[src/rtl/debounce_pkg.sv]
// Shared definitions for the debounce bank.
//   db_state_t : per-channel debounce FSM states
//   clog2      : constant function sizing the stable and repeat counters
package debounce_pkg;

  typedef enum logic [1:0] {
    RELEASED        = 2'd0,
    PRESS_PENDING   = 2'd1,
    HELD            = 2'd2,
    RELEASE_PENDING = 2'd3
  } db_state_t;

  function automatic int unsigned clog2(input int unsigned value);
    longint unsigned v;
    int unsigned     r;
    v = 64'd1;
    r = 0;
    while (v < 64'(value)) begin
      v = v << 1;
      r = r + 1;
    end
    return r;
  endfunction

endpackage

[src/rtl/debounce_channel.sv]
// One debounced input channel: synchronizer, stable-count FSM and optional
// auto-repeat generator.
// Ports:
//   clock, reset    : rising-edge clock, asynchronous active-high reset
//   raw_in          : asynchronous contact input
//   level           : registered debounced state, 1 = pressed
//   press_pulse     : registered one-cycle pulse on accepted press
//   release_pulse   : registered one-cycle pulse on accepted release
//   repeat_pulse    : registered one-cycle auto-repeat pulse
//   press_next      : next-cycle value of press_pulse, lets the parent register
//                     an aggregate that lines up with press_pulse
module debounce_channel
  import debounce_pkg::*;
#(
  parameter int unsigned STABLE_CYCLES = 30000000,
  parameter int unsigned SYNC_STAGES   = 2,
  parameter int unsigned ACTIVE_LOW    = 0,
  parameter int unsigned REPEAT_EN     = 0,
  parameter int unsigned REPEAT_DELAY  = 15000000,
  parameter int unsigned REPEAT_RATE   = 5000000
) (
  input  logic clock,
  input  logic reset,
  input  logic raw_in,
  output logic level,
  output logic press_pulse,
  output logic release_pulse,
  output logic repeat_pulse,
  output logic press_next
);

  localparam int unsigned CW   = clog2(STABLE_CYCLES + 1);
  localparam int unsigned RMAX = (REPEAT_DELAY > REPEAT_RATE) ? REPEAT_DELAY : REPEAT_RATE;
  localparam int unsigned RW   = clog2(RMAX + 1);

  localparam logic [CW-1:0] CNT_LAST   = CW'(STABLE_CYCLES - 1);
  localparam logic [RW-1:0] DELAY_LAST = RW'(REPEAT_DELAY - 1);
  localparam logic [RW-1:0] RATE_LAST  = RW'(REPEAT_RATE - 1);
  localparam logic          IDLE_RAW   = (ACTIVE_LOW != 0);

  logic [SYNC_STAGES-1:0] sync_q;
  logic                   s;

  db_state_t     state_q, state_d;
  logic [CW-1:0] cnt_q, cnt_d;
  logic [RW-1:0] rpt_cnt_q, rpt_cnt_d;
  logic          rpt_first_q, rpt_first_d;
  logic          level_d, press_d, release_d, repeat_d;
  logic          cnt_hit, rpt_hit;

  // Synchronizer resets to the idle raw level so reset never looks like a press.
  always_ff @(posedge clock or posedge reset) begin
    if (reset) begin
      sync_q <= {SYNC_STAGES{IDLE_RAW}};
    end else begin
      sync_q <= {sync_q[SYNC_STAGES-2:0], raw_in};
    end
  end

  assign s       = sync_q[SYNC_STAGES-1] ^ IDLE_RAW;
  assign cnt_hit = (cnt_q == CNT_LAST);
  assign rpt_hit = rpt_first_q ? (rpt_cnt_q == DELAY_LAST) : (rpt_cnt_q == RATE_LAST);

  always_ff @(posedge clock or posedge reset) begin
    if (reset) begin
      state_q       <= RELEASED;
      cnt_q         <= '0;
      rpt_cnt_q     <= '0;
      rpt_first_q   <= 1'b1;
      level         <= 1'b0;
      press_pulse   <= 1'b0;
      release_pulse <= 1'b0;
      repeat_pulse  <= 1'b0;
    end else begin
      state_q       <= state_d;
      cnt_q         <= cnt_d;
      rpt_cnt_q     <= rpt_cnt_d;
      rpt_first_q   <= rpt_first_d;
      level         <= level_d;
      press_pulse   <= press_d;
      release_pulse <= release_d;
      repeat_pulse  <= repeat_d;
    end
  end

  // The stable counter clears by default; it only advances while s disagrees
  // with the accepted level, and acceptance happens instead of reaching
  // STABLE_CYCLES, so it cannot wrap.
  always_comb begin
    state_d     = state_q;
    cnt_d       = '0;
    rpt_cnt_d   = rpt_cnt_q;
    rpt_first_d = rpt_first_q;
    level_d     = level;
    press_d     = 1'b0;
    release_d   = 1'b0;
    repeat_d    = 1'b0;

    case (state_q)
      RELEASED, PRESS_PENDING: begin
        rpt_cnt_d   = '0;
        rpt_first_d = 1'b1;
        if (s) begin
          if (cnt_hit) begin
            state_d = HELD;
            level_d = 1'b1;
            press_d = 1'b1;
          end else begin
            state_d = PRESS_PENDING;
            cnt_d   = cnt_q + CW'(1);
          end
        end else begin
          state_d = RELEASED;
        end
      end

      HELD, RELEASE_PENDING: begin
        if (!s) begin
          rpt_cnt_d   = '0;
          rpt_first_d = 1'b1;
          if (cnt_hit) begin
            state_d   = RELEASED;
            level_d   = 1'b0;
            release_d = 1'b1;
          end else begin
            state_d = RELEASE_PENDING;
            cnt_d   = cnt_q + CW'(1);
          end
        end else begin
          state_d = HELD;
          // Repeat timing runs only while s agrees with a pressed level, so a
          // repeat can never land on the press or release pulse cycle.
          if (REPEAT_EN != 0) begin
            if (rpt_hit) begin
              repeat_d    = 1'b1;
              rpt_cnt_d   = '0;
              rpt_first_d = 1'b0;
            end else begin
              rpt_cnt_d = rpt_cnt_q + RW'(1);
            end
          end
        end
      end
    endcase
  end

  assign press_next = press_d;

endmodule

[src/rtl/debounce_bank.sv]
// Bank of independent debounced inputs with optional auto-repeat.
// Ports:
//   clock, reset  : rising-edge clock, asynchronous active-high reset
//   raw_in        : CHANNELS asynchronous button/contact inputs
//   level         : debounced state per channel, 1 = pressed
//   press_pulse   : one-cycle pulse per channel on accepted press
//   release_pulse : one-cycle pulse per channel on accepted release
//   repeat_pulse  : one-cycle auto-repeat pulse per channel (0 if REPEAT_EN=0)
//   any_press     : OR of press_pulse, registered to align with press_pulse
module debounce_bank #(
  parameter int unsigned CHANNELS      = 4,
  parameter int unsigned STABLE_CYCLES = 30000000,
  parameter int unsigned SYNC_STAGES   = 2,
  parameter int unsigned ACTIVE_LOW    = 0,
  parameter int unsigned REPEAT_EN     = 0,
  parameter int unsigned REPEAT_DELAY  = 15000000,
  parameter int unsigned REPEAT_RATE   = 5000000
) (
  input  logic                clock,
  input  logic                reset,
  input  logic [CHANNELS-1:0] raw_in,
  output logic [CHANNELS-1:0] level,
  output logic [CHANNELS-1:0] press_pulse,
  output logic [CHANNELS-1:0] release_pulse,
  output logic [CHANNELS-1:0] repeat_pulse,
  output logic                any_press
);

  logic [CHANNELS-1:0] press_next;

  for (genvar i = 0; i < CHANNELS; i++) begin : g_chan
    debounce_channel #(
      .STABLE_CYCLES (STABLE_CYCLES),
      .SYNC_STAGES   (SYNC_STAGES),
      .ACTIVE_LOW    (ACTIVE_LOW),
      .REPEAT_EN     (REPEAT_EN),
      .REPEAT_DELAY  (REPEAT_DELAY),
      .REPEAT_RATE   (REPEAT_RATE)
    ) u_chan (
      .clock         (clock),
      .reset         (reset),
      .raw_in        (raw_in[i]),
      .level         (level[i]),
      .press_pulse   (press_pulse[i]),
      .release_pulse (release_pulse[i]),
      .repeat_pulse  (repeat_pulse[i]),
      .press_next    (press_next[i])
    );
  end

  // Registered from the channels' next-cycle press values so it asserts in
  // the same cycle as the press_pulse bits it summarises.
  always_ff @(posedge clock or posedge reset) begin
    if (reset) begin
      any_press <= 1'b0;
    end else begin
      any_press <= |press_next;
    end
  end

endmodule

[config.mk]
export PLATFORM = ihp-sg13g2
export DESIGN_NAME = debounce_bank
export DESIGN_NICKNAME = d
export VERILOG_FILES = /design/src/rtl/debounce_pkg.sv /design/src/rtl/debounce_channel.sv /design/src/rtl/debounce_bank.sv
export SDC_FILE = /design/constraint.sdc
export NUM_CORES = 1
export LEC_CHECK = 0
export BUFFER_PORTS_ARGS = -buffer_cell sg13g2_buf_2
export CAP_MARGIN = 30
export CORE_MARGIN = 20
export CORE_UTILIZATION = 44
export DETAILED_ROUTE_END_ITERATION = 7
export GPL_ROUTABILITY_DRIVEN = 0
export PLACE_DENSITY = 0.7
export RECOVER_POWER = 100
export SYNTH_ARGS = -nofsm -noshare
export SYNTH_HDL_FRONTEND = slang
export SYNTH_SLANG_ARGS = --single-unit
[constraint.sdc]
create_clock -name clock -period 3.71 [get_ports clock]
set_clock_uncertainty 0.1 [all_clocks]
set_input_delay 0.1855 -clock clock [delete_from_list [all_inputs] [get_ports clock]]
set_output_delay 0.1855 -clock clock [all_outputs]
set_load 0.02 [all_outputs]
==> results.toml, run 1 <==
[clocking]
cts_root_buf = "buf_8"
htree_levels = 5
cts_tree = "built"
clk_pin_slew_ns = 0.02
cts_buffers = 49
cts_setup_buffers = 0
clock_latency_ns = 0.36
cts_sinks = 125
clockBufferDepth = 3

[timing]
hold_viol_final = 0
slew_violations = 0
fin_crit_ns = 1.79
fin_setup_tns_ns = 0
maxSlewHeadroom_pct = 70.9
setup_viol = 0
worst_slew_pin_slew_ns = 0.731
period_share_pct = 48.4
drv_fanout = 1
max_freq_mhz = 557
final.setup.worst_slack_ns = 1.92
grt_setup_unrepaired = "no"

[die]
dieArea_sq_mm = 0.0388
row_count = 40
start_util_pct = 45.8
tapCellCount = 0
die_w_microns = 197
io_pins = 23
core_sq_mm = 0.0237
die_y_microns = 197

[run_status]
status = "finished with violations"
violations = "max-fanout violations"

[cells_and_area]
area_growth_syn_to_layout_pct = 14.3
num_antenna_cells = 0
final_nets = 668
drive_above_1_share_pct = 8.30

[global_route]
top_usage_layer = "Metal2"
grt_util_metal4_pct = 0
grt_use_total_pct = 5.52
grt-ovfl-total = 0
use_metal2_pct = 14.2
grt_pass1_wl_mm = 25.4
antenna_found_initial = 0
grt_pass1_vias = 4280
use_metal3_pct = 8.51
grt_max_degree = 17

[placed_design]
io_buffer_count = 18
pre_cts_ws_ns = 2.13
hpwl_mm = 10.8

[detailed_routing]
first_iter_violations = 170
wl_per_cell_microns = 22.7
avgViaCountPerCell = 6.15
drc = 0
drtAntennaViolNets = 0
vias = 4076
drt_pre_antenna_iters = 4
routed_wl_mm = 15.0

[critical_path]
cp-start-kind = "flip-flop"
cp_slowest_stage_delay_ns = 0.65
path_cells = "nand4_1 > nor4_1 > nand3_1 > xor2_1 > nor2_1"
arrival_ns = 1.93
cp_num_buf_inv = 0
worstPathRequired_ns = 3.85
crit_type = "flip-flop to flip-flop"
critPathMaxFanout = 8
cpMaxStageDelayCell = "nor4_1"
cp-end-kind = "flip-flop"
path_delay_family = "simple AND/OR/NAND/NOR gates"

[hold_path]
hp-class = "primary input to asynchronous set/reset pin"

[pwr]
power_mw = 3.67
p_leak_nw = 787
pwr_density_cell_mw_per_mm2 = 296
ir_drop_mv = 2.87

[synth]
yosys_warnings = 1
syn-cell-area_sq_mm = 0.0108
synth_seq_area_share_pct = 56.5
yosys_register_bits = 125
syn_inst = 599
synth.distinct_cells = 29
avgSynthCellArea_sq_um = 18.1

[run]
maxCapViolations = 0
report_power, final:
| part | switching (mW) | internal (mW) |
|---|---|---|
| Sequential | 0.00978 | 1.84 |
| Combinational | 0.0339 | 0.0154 |
| Clock | 0.490 | 1.28 |
logic make-up (layout without fill, tap and decap cells):
family / Yosys count / count (layout) / share of synthesized area, %
simple gates: 300 / 300 / 24.6
other cells: 1 / 4 / 0.0670
buf+inv: 65 / 126 / 4.70
xor+xnor: 97 / 97 / 13.0
compound gates: 8 / 8 / 0.670
flops: 125 / 125 / 56.5
mux: 3 / 3 / 0.502
state kept, by name, indices dropped and copies added, names as in the netlist:
signal,flops
g_chan.u_chan.cnt_q,100
g_chan.u_chan.level,4
g_chan.u_chan.release_pulse,4
g_chan.u_chan.press_pulse,4
any_press,1
g_chan.u_chan.sync_q,8
g_chan.u_chan.state_q,4
final timing paths:
path	from	endpoint	slack (ns)	depth (start not counted)
worst min-delay path	reset	g_chan[3].u_chan.cnt_q[13]	0.04	2
max in group asynchronous	reset	g_chan[0].u_chan.cnt_q[14]	2.73	5
min in group clock	g_chan[3].u_chan.sync_q[0]	g_chan[3].u_chan.sync_q[1]	0.09	0
worst max register to register	g_chan[3].u_chan.cnt_q[0]	g_chan[3].u_chan.cnt_q[21]	1.92	5
worst min register to register	g_chan[3].u_chan.sync_q[0]	g_chan[3].u_chan.sync_q[1]	0.09	0
worst max-delay path	g_chan[3].u_chan.cnt_q[0]	g_chan[3].u_chan.cnt_q[21]	1.92	5
metrics by stage:
step | instances | hold WS, ns | area [sq um] | utilization [%]
finish | 663 | 0.0425 | 12400 | 52.4
global route | 663 | 0.0526 | 12400 | 52.4
CTS | 663 | 0.0384 | 12400 | 52.6
detailed placement | 607 | 0.0845 | 10900 | 45.9
global placement | 607 | 0.0855 | 10900 | 45.9
floorplan | 602 | 0.0836 | 10900 | -
final cells by class:
| cell class | count | area [sq um] |
|---|---|---|
| clock buffer | 49 | 1500 |
| clock inverter | 3 | 16.3 |
| fill | 1259 | 11300 |
| inverter | 20 | 109 |
| multi-input combinational | 408 | 4180 |
| sequential | 125 | 6120 |
| tie | 4 | 29.0 |
| timing repair buffer | 54 | 435 |
per-layer routing:
| layer | share of wire [%] | up-vias | wire length, microns |
|---|---|---|---|
| Metal1 | - | 2206 | - |
| Metal3 | 41 | 64 | 6230 |
| Metal5 | 0 | - | 0 |
| Metal4 | 2.2 | 0 | 324 |
| Metal2 | 56 | 1806 | 8490 |
what timing repair did:
item	4_1_cts	5_1_grt
gates resized for setup	0	0
hold endpoints to repair	4	0
hold buffers	4	0
layout by cell type, fill, tap and decap left out, types with 17 or more instances in the layout:
master and count:
buf_1 46, buf_8 33, dfrbpq_1 125, inv_1 23
nand2_1 48, nand3_1 32, nand4_1 37, nor2_1 107
nor4_1 17, xnor2_1 36, xor2_1 61
cells in the mapped netlist:
library cell,n,area (sq um)
a21oi_1,1,9.07
and2_1,6,54.4
and3_1,4,50.8
and4_1,10,145
buf_1,32,232
buf_2,7,63.5
buf_4,4,58.1
buf_8,2,47.2
dfrbpq_1,125,6120
inv_1,20,109
mux2_1,3,54.4
nand2_1,48,348
nand2b_1,6,54.4
nand3_1,32,290
nand3b_1,2,25.4
nand4_1,37,403
nor2_1,107,777
nor2_2,2,21.8
nor2b_1,3,27.2
nor3_1,15,136
nor4_1,15,163
nor4_2,2,43.5
o21ai_1,7,63.5
or2_1,6,54.4
or3_1,2,25.4
or4_1,3,43.5
tielo,1,7.26
xnor2_1,36,523
xor2_1,61,885
(Power assumes the default switching activity.)
==> inputs of run 2 (changes only) <==
- ABC_AREA: default -> 1
- PLACE_DENSITY: 0.7 -> 0.73
- clock period: 3.71 -> 1.6 ns (I/O delays scaled with it)
==> results.toml, run 2 <==
[global_route]
grt_pass1_wl_mm = 27.0
antenna_found_initial = 0
grt_pass1_vias = 4490
grt_max_degree = 17
grt_use_total_pct = 6.15
grt-ovfl-total = 0

[run_status]
status = "finished with violations"
violations = "max-fanout violations, negative setup slack"

[pwr]
pwr_density_cell_mw_per_mm2 = 663
switching_share_pct = 14.9
pwr-share-comb_pct = 1.5
internal_power_mw = 7.26
ir_drop_mv = 13.7
p_clk_share_pct = 48.4
p_leak_nw = 686
seqPwrFrac_pct = 50.1
switching_power_mw = 1.27

[hold_path]
hold_depth = 0
hold_path_end = "g_chan[1].u_chan.sync_q[1]"
min-delay-start = "g_chan[1].u_chan.sync_q[0]"
hp-class = "flip-flop to flip-flop"

[timing]
setup_viol = 4
hold_viol_final = 0
maxSlewHeadroom_pct = 89.9
final.setup.worst_slack_ns = -0.0156
max_freq_mhz = 619
slew_violations = 0
period_share_pct = 101
fin_crit_ns = 1.62
grt_setup_unrepaired = "yes"
worst_slew_pin_slew_ns = 0.253
drv_fanout = 1
fin_setup_tns_ns = -0.0400

[cells_and_area]
design_area_sq_mm = 0.0129
area_growth_syn_to_layout_pct = 24.4
final_nets = 795
ff_latch_area_sq_mm = 0.00613
num-fill-cells = 1206
final_cell_mix = "dfrbpq_1, nor2_1, inv_1, buf_1, nor3_1"
final_common_cell = "dfrbpq_1"
final_core_utilization_pct = 57.0
largest_reg_flops = 100
num_antenna_cells = 0
multi_input_area_sq_mm = 0.00372
drive_above_1_share_pct = 18.7
regMostFlops = "g_chan.u_chan.cnt_q"
top_regs = "g_chan.u_chan.cnt_q x100, g_chan.u_chan.sync_q x8"

[synth]
synth.distinct_cells = 26
synth_comb_area_leader = "simple AND/OR/NAND/NOR gates"
netlist_top_cells_count = "dfrbpq_1, nor2_1, inv_1, nor3_1, nand2_1"
synth_top_area_share_pct = 59.2
synth-compound-area-share_pct = 2.54
synth_top_cells_by_area = "dfrbpq_1, nor2_1, nor3_1"
ys.flop_type = "dfrbpq_1"
yosys_register_bits = 125
yosys_warnings = 1
synth.mux.area_fraction_pct = 0
yosysMostFrequentCell = "dfrbpq_1"
synth_area_leader_cell = "dfrbpq_1"
syn_inst = 646
syn-cell-area_sq_mm = 0.0103
avgSynthCellArea_sq_um = 16.0
yosys.area_share.simple_pct = 30.8
synth_xor_area_share_pct = 0.561
synth_seq_area_share_pct = 59.2

[die]
core_sq_mm = 0.0226
io_pins = 23
start_util_pct = 45.8
die_y_microns = 193
tapCellCount = 0
dieArea_sq_mm = 0.0374
die_w_microns = 193
row_count = 39

[critical_path]
crit_type = "flip-flop to flip-flop"
cp-end-kind = "flip-flop"
cp-start-kind = "flip-flop"
arrival_ns = 1.74
critPathMaxFanout = 4
worstPathRequired_ns = 1.73
reg2reg_to = "g_chan[1].u_chan.cnt_q[15]"
reg2reg_setup_slack_ns = -0.02
reg2reg_depth = 12
reg2reg_from = "g_chan[1].u_chan.cnt_q[1]"

[detailed_routing]
metal3_length_mm = 6.75
routed_wl_mm = 17.4
vias = 4741
wl_per_cell_microns = 22.1
drtAntennaViolNets = 0
wl_metal2_mm = 10.0
first_iter_violations = 237
wl_metal4_microns = 627
avgViaCountPerCell = 6.00
drc = 0
drt_pre_antenna_iters = 5

[clocking]
clock_latency_ns = 0.37
htree_levels = 5
cts_tree = "built"
cts_root_buf = "buf_8"
cts_sinks = 125
clk_pin_slew_ns = 0.02
cts_buffers = 49
clockBufferDepth = 3

[placed_design]
hpwl_mm = 11.6
io_buffer_count = 18
place_area_sq_mm = 0.0108

[run]
maxCapViolations = 0
-- run 2: changes by cell type after synthesis, moves of 17 or more --
cell / before / now
nand3_1: 32 / 12
nor2_1: 107 / 124
xnor2_1: 36 / 3
xor2_1: 61 / 1
inv_1: 20 / 100
nor3_1: 15 / 97
nand4_1: 37 / 17
-- run 2: timing repair --
item	in CTS	in global routing
endpoints found under the hold margin	4	0
gates resized for setup	7	51
setup buffers	7	29
endpoints found under the setup margin	8	37
pin swaps	3	27
hold buffers	4	0
-- run 2: worst max-delay path, cell delays in order, from the launching register on --
cell and delay [ns]:
dfrbpq_2 0.19, nand2_2 0.07, nor3_2 0.11, nand4_1 0.12, buf_2 0.12, buf_4 0.09, nor4_2 0.18, nand2_2 0.09
nor3_2 0.12, nand2_2 0.09, nor2b_2 0.07, nor2_1 0.04, nor3_1 0.09
-- run 2: cell type report --
class                           instances  area share (%)
Clock buffer                           49            11.7
Tie cell                                4           0.226
Timing Repair Buffer                  111            6.91
Multi-Input combinational cell        397            28.9
Clock inverter                          3           0.127
Inverter                              101            4.43
Sequential cell                       125            47.7
-- run 2: metrics by stage --
step                worst slack, ns  hold slack [ns]  cells  power (mW)
floorplan                    0.0879           0.0122    649        4.38
global placement             0.0594           0.0708    699        4.41
detailed placement          -0.0234           0.0716    699        4.42
CTS                        -0.00109           0.0641    762        8.55
global route                 -0.129           0.0438    790        8.74
finish                      -0.0156           0.0802    790        8.53
-- run 2: routing by layer --
layer	GRT usage, %	up-vias	part of all wire (%)
Metal5	0	-	0
Metal3	8.77	122	39
Metal2	16.7	2164	58
Metal4	0.0722	0	3.6
Metal1	-	2455	-
-- run 2: cells by family after synthesis --
| logic type | Yosys count |
|---|---|
| AND/OR/NAND/NOR | 364 |
| flip-flops | 125 |
| buffers and inverters | 123 |
| AO/OA/AOI/OAI | 29 |
| XOR/XNOR | 4 |
| other | 1 |
-- run 2: how the worst max path moves through the flow --
stage / from / end / slack (ns) / cells past startpoint
2_1_floorplan: g_chan[3].u_chan.cnt_q[0] / g_chan[3].u_chan.cnt_q[21] / 0.09 / 14
3_3_place_gp: g_chan[0].u_chan.cnt_q[0] / g_chan[0].u_chan.cnt_q[23] / 0.06 / 14
3_5_place_dp: g_chan[1].u_chan.cnt_q[0] / g_chan[1].u_chan.cnt_q[23] / -0.02 / 13
4_1_cts: g_chan[1].u_chan.cnt_q[0] / g_chan[1].u_chan.cnt_q[23] / -0.001 / 13
5_1_grt: g_chan[3].u_chan.cnt_q[1] / g_chan[3].u_chan.cnt_q[21] / -0.13 / 15
6_report: g_chan[1].u_chan.cnt_q[1] / g_chan[1].u_chan.cnt_q[15] / -0.02 / 12
-- run 2: power groups by stage --
stage	Combinational [mW]	Sequential (mW)	Clock (mW)
after CTS	0.122	4.27	4.15
final	0.126	4.28	4.13
after detailed placement	0.115	4.30	0
after global placement	0.109	4.30	0
after floorplan	0.0728	4.31	0
after global routing	0.140	4.28	4.32
